$ cat src/rtl/deserializer.sv
// -----------------------------------------------------------------------------
// deserializer
//
// Purpose:
//   This is the receive side of the serial bit-stream link. It collects serial
//   bits that arrive MSB-first, each qualified by ser_data_val_i, and packs
//   them into left-aligned parallel words of up to DATA_W bits.
//
//   A burst is a run of consecutive valid cycles. Each burst produces one
//   output word, and a burst longer than DATA_W produces back-to-back full
//   words. The length field uses the transmit side's data_mod encoding, in
//   which 0 means a full DATA_W-bit word.
//
// Configuration:
//   DESER_DROP_PARTIAL_EN (macro)
//     When defined, a burst that ends before DATA_W bits is discarded
//     silently. Only full words are emitted, so deser_len_o is always 0.
//
// Ports:
//   clk_i             clock
//   srst_i            synchronous active-high reset (overrides everything)
//   ser_data_i        serial data bit, word MSB first
//   ser_data_val_i    ser_data_i valid this cycle
//   deser_data_o      received word, left-aligned, unused LSBs are 0
//   deser_len_o       number of bits received (0 means DATA_W)
//   deser_data_val_o  one-cycle strobe qualifying deser_data_o/deser_len_o
//   busy_o            a burst is partially collected (bit counter != 0)
// -----------------------------------------------------------------------------
module deserializer #(
  parameter int DATA_W = 16,
  parameter int LEN_W  = $clog2(DATA_W)
) (
  input  logic              clk_i,
  input  logic              srst_i,
  input  logic              ser_data_i,
  input  logic              ser_data_val_i,
  output logic [DATA_W-1:0] deser_data_o,
  output logic [LEN_W-1:0]  deser_len_o,
  output logic              deser_data_val_o,
  output logic              busy_o
);

  typedef enum logic {
    IDLE    = 1'b0,
    COLLECT = 1'b1
  } state_t;

  localparam logic [LEN_W-1:0] LAST_IDX = LEN_W'(DATA_W - 1);

  state_t              state_q, state_d;
  logic [LEN_W-1:0]    cnt_q, cnt_d;
  logic [DATA_W-1:0]   sh_q, sh_d;
  logic [DATA_W-1:0]   data_q, data_d;
  logic [LEN_W-1:0]    len_q, len_d;
  logic                val_q, val_d;
  logic                busy_q, busy_d;

  // Shift register with the incoming bit already placed. The full-word emit
  // uses this value so that the last bit lands in the same-edge output.
  logic [DATA_W-1:0]   sh_cap;
  logic [LEN_W-1:0]    bit_idx;

  always_comb begin
    bit_idx = LAST_IDX - cnt_q;
    sh_cap  = sh_q;
    sh_cap[bit_idx] = ser_data_i;

    state_d = state_q;
    cnt_d   = cnt_q;
    sh_d    = sh_q;
    data_d  = data_q;
    len_d   = len_q;
    val_d   = 1'b0;

    case (state_q)
      IDLE: begin
        // DATA_W >= 2, so the first bit of a burst can never complete a word.
        if (ser_data_val_i) begin
          sh_d    = sh_cap;
          cnt_d   = cnt_q + LEN_W'(1);
          state_d = COLLECT;
        end
      end

      COLLECT: begin
        if (ser_data_val_i) begin
          if (cnt_q == LAST_IDX) begin
            // The word is complete. The register clears, so a bit that
            // arrives on the next cycle starts a new word with nothing lost.
            data_d  = sh_cap;
            len_d   = '0;
            val_d   = 1'b1;
            cnt_d   = '0;
            sh_d    = '0;
            state_d = IDLE;
          end else begin
            sh_d  = sh_cap;
            cnt_d = cnt_q + LEN_W'(1);
          end
        end else begin
          // A gap ends the burst early.
`ifdef DESER_DROP_PARTIAL_EN
          cnt_d   = '0;
          sh_d    = '0;
          state_d = IDLE;
`else
          data_d  = sh_q;
          len_d   = cnt_q;
          val_d   = 1'b1;
          cnt_d   = '0;
          sh_d    = '0;
          state_d = IDLE;
`endif
        end
      end

      default: begin
        state_d = IDLE;
        cnt_d   = '0;
        sh_d    = '0;
      end
    endcase

    busy_d = (cnt_d != '0);
  end

  always_ff @(posedge clk_i) begin
    if (srst_i) begin
      state_q <= IDLE;
      cnt_q   <= '0;
      sh_q    <= '0;
      data_q  <= '0;
      len_q   <= '0;
      val_q   <= 1'b0;
      busy_q  <= 1'b0;
    end else begin
      state_q <= state_d;
      cnt_q   <= cnt_d;
      sh_q    <= sh_d;
      data_q  <= data_d;
      len_q   <= len_d;
      val_q   <= val_d;
      busy_q  <= busy_d;
    end
  end

  assign deser_data_o     = data_q;
  assign deser_len_o      = len_q;
  assign deser_data_val_o = val_q;
  assign busy_o           = busy_q;

endmodule
$ cat config.mk
export PLATFORM = asap7
export DESIGN_NAME = deserializer
export DESIGN_NICKNAME = d
export VERILOG_FILES = /design/src/rtl/deserializer.sv
export SDC_FILE = /design/constraint.sdc
export NUM_CORES = 1
export LEC_CHECK = 0
export CAP_MARGIN = 30
export CORE_MARGIN = 1.2
export CORE_UTILIZATION = 60
export CORNER = WC
export CTS_CLUSTER_SIZE = 28
export DETAILED_ROUTE_END_ITERATION = 16
export DONT_BUFFER_PORTS = 1
export GPL_ROUTABILITY_DRIVEN = 0
export HOLD_SLACK_MARGIN = 15.0
export PLACE_DENSITY_LB_ADDON = 0.2
export SYNTH_ARGS = -nofsm -noshare
export SYNTH_HDL_FRONTEND = slang
export SYNTH_SLANG_ARGS = --single-unit
$ cat constraint.sdc
# times in ps, capacitances in fF
create_clock -name clk_i -period 430 [get_ports clk_i]
set_input_delay 64.5 -clock clk_i [delete_from_list [all_inputs] [get_ports clk_i]]
set_output_delay 64.5 -clock clk_i [all_outputs]
set_load 0.5 [all_outputs]
# Yosys cells after proc, flatten, opt, wreduce, memory -nomap -nowiden
# Cells that the tools add are included.
dict set report totals {
  output_inout_bits 22
  wordCells 40
  ff_bits 43
  input_bits 4
}
dict set report op_classes {
  muxes 21
  reduce_logical 4
  magnitude_cmp 2
  addsub 2
  bitwise 1
  n_eq_ne 3
}
# op n
set op_table {}
lappend op_table {{$mux W16} 5}
lappend op_table {{$pmux W16 S2} 1}
lappend op_table {{$mux W4} 5}
lappend op_table {{$bwmux W16} 1}
lappend op_table {{$pmux W4 S2} 1}
lappend op_table {{$mux W1} 6}
lappend op_table {{$lt A4 B5 Y1 const B} 1}
lappend op_table {{$add A4 B1 Y4 const B} 1}
lappend op_table {{$demux W1 S4} 1}
lappend op_table {{$eq A4 B4 Y1 const B} 1}
lappend op_table {{$ge A4 B1 Y1 const B} 1}
lappend op_table {{$reduce_bool A4 Y1} 1}
lappend op_table {{$sub A4 B4 Y4 const A} 1}
lappend op_table {{$ne A2 B1 Y1 const B} 1}
lappend op_table {{$ne A2 B2 Y1 const B} 1}
lappend op_table {{$pmux W1 S2} 1}
lappend op_table {{$reduce_and A2 Y1} 1}
lappend op_table {{$reduce_or A2 Y1} 1}
lappend op_table {{$logic_and A1 B1 Y1} 1}
lappend op_table {{$not A1 Y1} 1}

# Depth between registers and ports, before layout
# Gate-level depths: netlist of run 1.
dict set report depth {
  depth_word 9
  depth_mapped 9
}

# Worst setup path before layout of run 1
# No wires, ideal clock.
dict set report synth_path {
  path_type {reg2reg}
  start {register cnt_q[0]}
  end {register data_q[10] (netlist: deser_data_o[10])}
  stages_incl_launch_ff 8
  setup_ps 29.9
  synth_period_minus_slack_ps 389.6
  arrival_ps 359.7
  setup_slack_ps 40.4
  t_required_ps 400.1
  cell_sequence {DFFHQNx1 BUFx6f OR4x2 AO21x2 OR2x2 BUFx6f BUFx12f OAI22x1}
}
dict set report synth_between {
  elab_chain_cells 8
  word_cells_on_any_way 12
  cone_classes {add/sub (1); order compare (2); eq/ne (2); mux (5); reduce/logical (2)}
}
# item line_no
set synth_rtl {}
lappend synth_rtl {{start, declared} 51} ;# logic [LEN_W-1:0] cnt_q, cnt_d;
lappend synth_rtl {{start signal, assigned} 138} ;# cnt_q <= cnt_d;
lappend synth_rtl {{$sub A4 B4 Y4} 64} ;# bit_idx = LAST_IDX - cnt_q;
lappend synth_rtl {{$lt A4 B5 Y1 (implied by the code) or $ge A4 B1 Y1 (tied branches)} 66} ;# sh_cap[bit_idx] = ser_data_i;
lappend synth_rtl {{$logic_and A1 B1 Y1 (implied by the code)} 66}
lappend synth_rtl {{$mux W1 (implied by the code)} 66}
lappend synth_rtl {{$demux W1 S4} 66}
lappend synth_rtl {{$bwmux W16} 66}
lappend synth_rtl {{$mux W16} 87} ;# if (cnt_q == LAST_IDX) begin
lappend synth_rtl {{$mux W16} 86} ;# if (ser_data_val_i) begin
lappend synth_rtl {{end signal, assigned} 140} ;# data_q <= data_d;
lappend synth_rtl {{end, declared} 53} ;# logic [DATA_W-1:0] data_q, data_d;
# Parallel ways exist; a longest one is shown, timed or not. The select of a mux whose other input is x is not followed.
# A chain may end at the register's enable or synchronous reset.

# Worst setup path after layout of run 1
dict set report layout_path {
  start {register cnt_q[2]}
  end {register sh_q[15]}
}
dict set report layout_between {
  elab_chain_cells 9
  word_cells_on_any_way 12
  cone_classes {add/sub (1); order compare (2); eq/ne (1); mux (7); reduce/logical (1)}
}
# item line_no
set layout_rtl {}
lappend layout_rtl {{$sub A4 B4 Y4} 64}
lappend layout_rtl {{$lt A4 B5 Y1 (implied by the code) or $ge A4 B1 Y1 (tied branches)} 66}
lappend layout_rtl {{$logic_and A1 B1 Y1 (implied by the code)} 66}
lappend layout_rtl {{$mux W1 (implied by the code)} 66}
lappend layout_rtl {{$demux W1 S4} 66}
lappend layout_rtl {{$bwmux W16} 66}
lappend layout_rtl {{$mux W16} 87}
lappend layout_rtl {{$mux W16} 86}
lappend layout_rtl {{$pmux W16 S2 *} 75} ;# case (state_q)
lappend layout_rtl {{end signal, assigned} 131} ;# sh_q <= '0;
lappend layout_rtl {{end signal, assigned} 139} ;# sh_q <= sh_d;
lappend layout_rtl {{end, declared} 52} ;# logic [DATA_W-1:0] sh_q, sh_d;
# Mark *: on every way between the ends. The rest lies on a longest branch, timed or not. The select of a mux whose other input is x is not followed.

==> run metrics, run 1 <==
FF/Latch Area=12.54 um2; largest area contributor in the netlist=DFFHQNx1; main area contributors after synthesis=DFFHQNx1 38%, OAI22x1 11%, OA21x2 8.0%; first-pass GRT wire length=about 940 um; hold violation count in the final report=0; Least-Margin Pin Slew=approximately 180 ps; post-synthesis simple-gate area fraction=16.91%; Initial Utilization=61.72%; Die X=9.848 um; crit path launch type=flop; total clock sinks=43; post-route insts no fill=326; worst path arrival time=488 ps; Cells on Worst Hold Path=2; Setup TNS=0 ps; Multi-input gate area=15.97 um2; Peak Freq=2442 MHz; Final Skew=between 9 and 10 ps; largest net degree at the start of global routing=22; sequential cell area fraction in the yosys report=37.67%; status=finished clean; H-Tree Depth=2; Pwr Density=roughly 5200 nW/um2; latest clock arrival within the worst-skew pair=around 83 ps; CORE AREA=53.93 um2; clk buf depth=2; Rows=27; M4 Usage GRT=2.483%; P_int=0.0001356 W; Ant. Diodes=0; Clk pwr share=36.0%; Sw Share=about a quarter; Layout Nets=275; fraction of the mapped netlist area in adder cells=0%; number of setup buffers added after CTS=0; vias in the first global route=2031; Vias per Instance=6.721; cell area after synthesis=approximately 33 um2; sequential share of power=52.9%; Seq cells post-synth=43; fin crit share=between 90% and 100%; Post-Syn Instances=~270; vias=2191; total track usage=7.287%; Yosys top cell area share=roughly 38%; cell count of the worst reg-to-reg path=6; max-cap violations=0; main combinational cell family by area after synthesis=compound AO/OA/AOI/OAI gates; M3 Usage GRT=14.29%; compound-gate portion of the synthesized area=31.06%; Setup crit end kind=flop; TritonCTS buffer count=5; VDD IR max=~1900 uV; WP data required=508 ps; Slew Viols, Final=0; Root Buffer=BUFx2; DR pass1 iterations=3; CTS tree=done; Ports=26; # port buffers=0; crit-path max FO=14; Final setup viols=0; Filler cells=310; Post-route DRC=0; post-synth net total=276; kind of critical path=reg2reg; Top Usage Layer GRT=M2; Cells after DPL=309; ANT nets after route=0; Congestion Overflow GR=0; Lkg Pwr=about 420 nW; drt wl/cell=roughly 1.7 um; Comb power frac=11.1%; P_sw=0.00004340 W; Final HPWL DP=374 um; GR Util M2=16.97%; Iteration-0 DRC Markers=58; Netlist cell types=26; Warnings, synthesis=1; share of layout cells above drive strength 1=23.53%; RSZ-0062 raised after global routing=no; final wirelength=~550 um; Worst slew margin=42.77%; hold crit path type=in2reg; xor-xnor portion of the synthesized cell area=0%; Reg clk slew, reported paths=64 ps; Layout area overhead=4.424%; minimum clock period=409.5 ps; Die Ht=9.848 um; post_cts resized=0; die area=slightly below 100 um2; Mean Syn Cell Area=0.1224 um2
final cells by class:
type,instances,area share [%]
Multi-Input combinational cell,152,45.93
Sequential cell,43,36.07
Inverter,52,6.837
Tap cell,54,4.530
Timing Repair Buffer,17,3.649
Clock buffer,8,2.978
routing by layer:
layer | routed length [um] | vias to the layer above | part of all wire [%]
M3 | 268 | 98 | 49
M7 | 0 | - | 0
M1 | - | 906 | -
M2 | 225 | 1175 | 41
M6 | 0 | 0 | 0
M5 | 10 | 0 | 1.8
M4 | 47 | 12 | 8.5
metrics by stage:
stage	hold slack, ps	power, W	util (%)	cell area, um2	setup WS, ps
2_1_floorplan	74.05	0.0001185	-	33.29	40.43
3_3_place_gp	58.66	0.0001158	61.31	33.07	36.50
3_5_place_dp	58.14	0.0001159	61.31	33.07	31.58
4_1_cts	15.26	0.0001798	64.18	34.61	23.28
5_1_grt	15.55	0.0001846	64.45	34.76	5.584
6_report	20.68	0.0001794	64.45	34.76	20.49
cells in the final DEF (no fill, tap or decap), types with 5 or more instances in the layout:
cell and n:
NOR2x1 10, AO21x1 21, OA21x2 26, BUFx2 20, OAI21x1 5, AND4x1 8
OR3x1 6, AND3x1 11, INVx1 51, DFFHQNx1 43, OAI22x1 24, NAND2x1 21
worst max-delay path, cell delays in order, from the launching register on:
cell      delay [ps]
DFFHQNx1          92
OR4x2             91
NOR2x1            20
OR3x1             54
BUFx2             76
OA21x2            51
OAI22x1           17
power groups by stage:
stage	Clock (W)	Combinational [W]	Sequential, W
6_report	0.0000646	0.0000199	0.0000950
5_1_grt	0.0000683	0.0000212	0.0000951
4_1_cts	0.0000651	0.0000197	0.0000950
3_5_place_dp	0	0.0000169	0.0000990
3_3_place_gp	0	0.0000169	0.0000989
2_1_floorplan	0	0.0000197	0.0000988
timing repair:
item	in CTS	in global routing
hold buffers	7	2
hold endpoints to repair	27	3
endpoints found under the setup margin	0	0
state kept, by name, indices dropped and copies added (netlist names):
| name | flops |
|---|---|
| busy_o | 1 |
| cnt_q | 4 |
| state_q | 1 |
| deser_len_o | 4 |
| deser_data_o | 16 |
| sh_q | 16 |
| deser_data_val_o | 1 |
cells by family after synthesis:
kind of cell	count (synthesis)
AND/OR/NAND/NOR	62
flip-flops	43
buffers and inverters	77
AO/OA/AOI/OAI	90
worst paths after layout:
path | start | end | slack (ps)
worst min-delay path | srst_i | cnt_q[0] | 21
worst max-delay path | cnt_q[2] | sh_q[15] | 20
worst min register to register | deser_data_o[15] | deser_data_o[15] | 74
worst max register to register | cnt_q[2] | sh_q[15] | 20
Yosys cell counts:
cell type	n
INVx1	51
DFFHQNx1	43
OA21x2	26
OAI22x1	24
AO21x1	21
NAND2x1	21
BUFx2	17
AND3x1	11
NOR2x1	10
AND4x1	8
OR3x1	6
BUFx6f	5
OAI21x1	5
AOI21x1	4
OA33x2	4
AO32x1	3
AND2x2	2
BUFx3	2
OR2x2	2
AO21x2	1
AO221x1	1
BUFx12f	1
INVx8	1
NAND2x2	1
OA211x2	1
OR4x2	1
Power figures use the tool's default switching activity.
==> run 2, diff against run 1 <==
--- a/config.mk
+++ b/config.mk
@@ -14,7 +14,8 @@
 export DONT_BUFFER_PORTS = 1
 export GPL_ROUTABILITY_DRIVEN = 0
 export HOLD_SLACK_MARGIN = 15.0
-export PLACE_DENSITY_LB_ADDON = 0.2
+export PLACE_DENSITY = 0.84
 export SYNTH_ARGS = -nofsm -noshare
 export SYNTH_HDL_FRONTEND = slang
 export SYNTH_SLANG_ARGS = --single-unit
+export TNS_END_PERCENT = 50
==> run 2 against run 1 <==
Fmax decreased by 0.60%. Sequential power is essentially flat. Via count up 2.3%. Critical path depth unchanged. Wire length increased by 1.5%. Global-route usage shrank 0.18 points. Power is 12% lower. Die area stayed put. Cell count stayed put. Sequential share of layout area increased by 0.41 points. Utilization fell by 0.73 points. Worst setup slack worse by 2.5 ps.
==> run metrics, run 2 (same netlist as run 1, synthesis figures left out) <==
R2R Path End=sh_q[12]; worst r2r src=cnt_q[2]; Rows=27 (unchanged); die area=96.98 um2 (unchanged); Ant. Diodes=0 (unchanged); worst path arrival time=495 ps (+7 ps); hold crit path type=in2reg; post_cts resized=0 (unchanged); Initial Utilization=61.72% (unchanged); Area after DPL=33.13 um2 (+0.18%); most common cell after layout, fill and taps aside=INVx1; # port buffers=0 (unchanged); Peak Freq=2427 MHz (-0.60%); Final Skew=8.122 ps (-1.513 ps); Vias per Instance=6.877 (+2.3%); Ports=26 (unchanged); RSZ-0062 raised after global routing=no; Pwr Density=4592 nW/um2 (-11%); drt wl/cell=1.715 um (+1.5%); Worst path slowest cell=DFFHQNx1; status=finished clean; Hold Slack=19.43 ps (-1.252 ps); fin crit share=95.80% (+0.57 points); kind of critical path=reg2reg; WP data required=513 ps (+4 ps); CP cell instances=OR4x2 > NOR2x1 > OR3x1 > BUFx2 > OAI21x1 > AO32x1; final wirelength=559 um (+1.5%); share of layout cells above drive strength 1=23.53% (unchanged); Layout Nets=275 (unchanged); Setup TNS=0 ps (unchanged); Final setup viols=0 (unchanged); post-route cell area=34.37 um2 (-1.1%); clk buf depth=2 (unchanged); hold violation count in the final report=0 (unchanged); Final HPWL DP=369.7 um (-1.1%); Layout area overhead=3.242%; Cells on Worst Hold Path=2 (unchanged); Post-route DRC=0 (unchanged); Worst Hold End=sh_q[0]; Worst Path Buf+Inv=1 (unchanged); CORE AREA=53.93 um2 (unchanged); DR pass1 iterations=2 (-1); Die Ht=9.848 um (unchanged); latest clock arrival within the worst-skew pair=82 ps (about the same); first-pass GRT wire length=897 um (-4.8%); Lkg Pwr=406.2 nW (-2.4%); CTS tree=done; total clock sinks=43 (unchanged); crit-path max FO=14 (unchanged); Critical path origin=cnt_q[2]; hold_sp=ser_data_val_i; H-Tree Depth=2 (unchanged); largest net degree at the start of global routing=26 (+18%); vias in the first global route=1942 (-4.4%); vias=2242 (+2.3%); minimum clock period=412.0 ps (+2.451 ps); crit path launch type=flop; CP max stage delay=92 ps (about the same); VDD IR max=1310 uV (-29%); max-cap violations=0 (unchanged); commonest non-fill, non-tap cells in the layout=51 x INVx1, 43 x DFFHQNx1, 26 x OA21x2; Setup crit end kind=flop; cell count of the worst reg-to-reg path=6 (unchanged); family with the most delay on the worst path=simple AND/OR/NAND/NOR gates; Root Buffer=BUFx2; Die X=9.848 um (unchanged); ANT nets after route=0 (unchanged); Congestion Overflow GR=0 (unchanged); Least-Margin Pin Slew=184.9 ps (+1.767 ps); Reg clk slew, reported paths=60 ps (-4 ps); Slew Viols, Final=0 (unchanged); total track usage=7.104% (-0.18 points); Worst slew margin=42.22% (-0.55 points); reg-to-reg setup timing slack=18 ps (-2 ps); TritonCTS buffer count=5 (unchanged); Iteration-0 DRC Markers=29 (-50%)
==> run 2: cell types whose count changed in the layout (fill, tap and decap cells not counted) <==
cell    previous run  this run
BUFx2             20        21
INVx3              0         2
BUFx3              2         1
BUFx24             1         0
BUFx4f             2         0
BUFx6f             0         1
==> run 2: cell type report <==
class,count,area (um2)
fill,278,19.57
clock inverter,2,0.1458
sequential,43,12.54
tap,54,1.575
clock buffer,6,0.4374
timing repair buffer,17,1.327
multi-input combinational,152,15.97
inverter,52,2.377
==> run 2: routing by layer <==
metal	track usage [%]	routed length, um	part of all wire (%)
M7	0	0	0
M6	0	0	0
M3	13.94	270	48
M5	2.108	12	2.1
M2	16.00	222	40
M4	2.442	54	9.7
==> run 2: per-stage QoR <==
step	total power, W	utilization [%]	instances	worst slack (ps)
4_1_cts	0.0001581	63.45	324	20.93
6_report	0.0001578	63.72	326	18.04
3_5_place_dp	0.0001160	61.42	309	28.11
5_1_grt	0.0001623	63.72	326	9.727
2_1_floorplan	0.0001185	-	272	40.43
3_3_place_gp	0.0001159	61.42	309	35.22
==> run 2: timing repair <==
action                    CTS  global route
setup buffers               0             0
hold endpoints to repair   27             3
hold buffers                7             2
==> run 2: worst max path at each step <==
stage | to | slack (ps) | cells past startpoint
6_report | sh_q[12] | 18 | 6
5_1_grt | sh_q[9] | 10 | 6
4_1_cts | sh_q[12] | 21 | 6
3_5_place_dp | sh_q[12] | 28 | 6
3_3_place_gp | sh_q[9] | 35 | 6
2_1_floorplan | deser_data_o[10] | 40 | 7
==> run 2: report_power, final <==
| group | switching, W | internal (W) | total [W] |
|---|---|---|---|
| Sequential | 0.000000739 | 0.0000940 | 0.0000949 |
| Combinational | 0.0000123 | 0.00000757 | 0.0000202 |
| Clock | 0.0000300 | 0.0000128 | 0.0000427 |
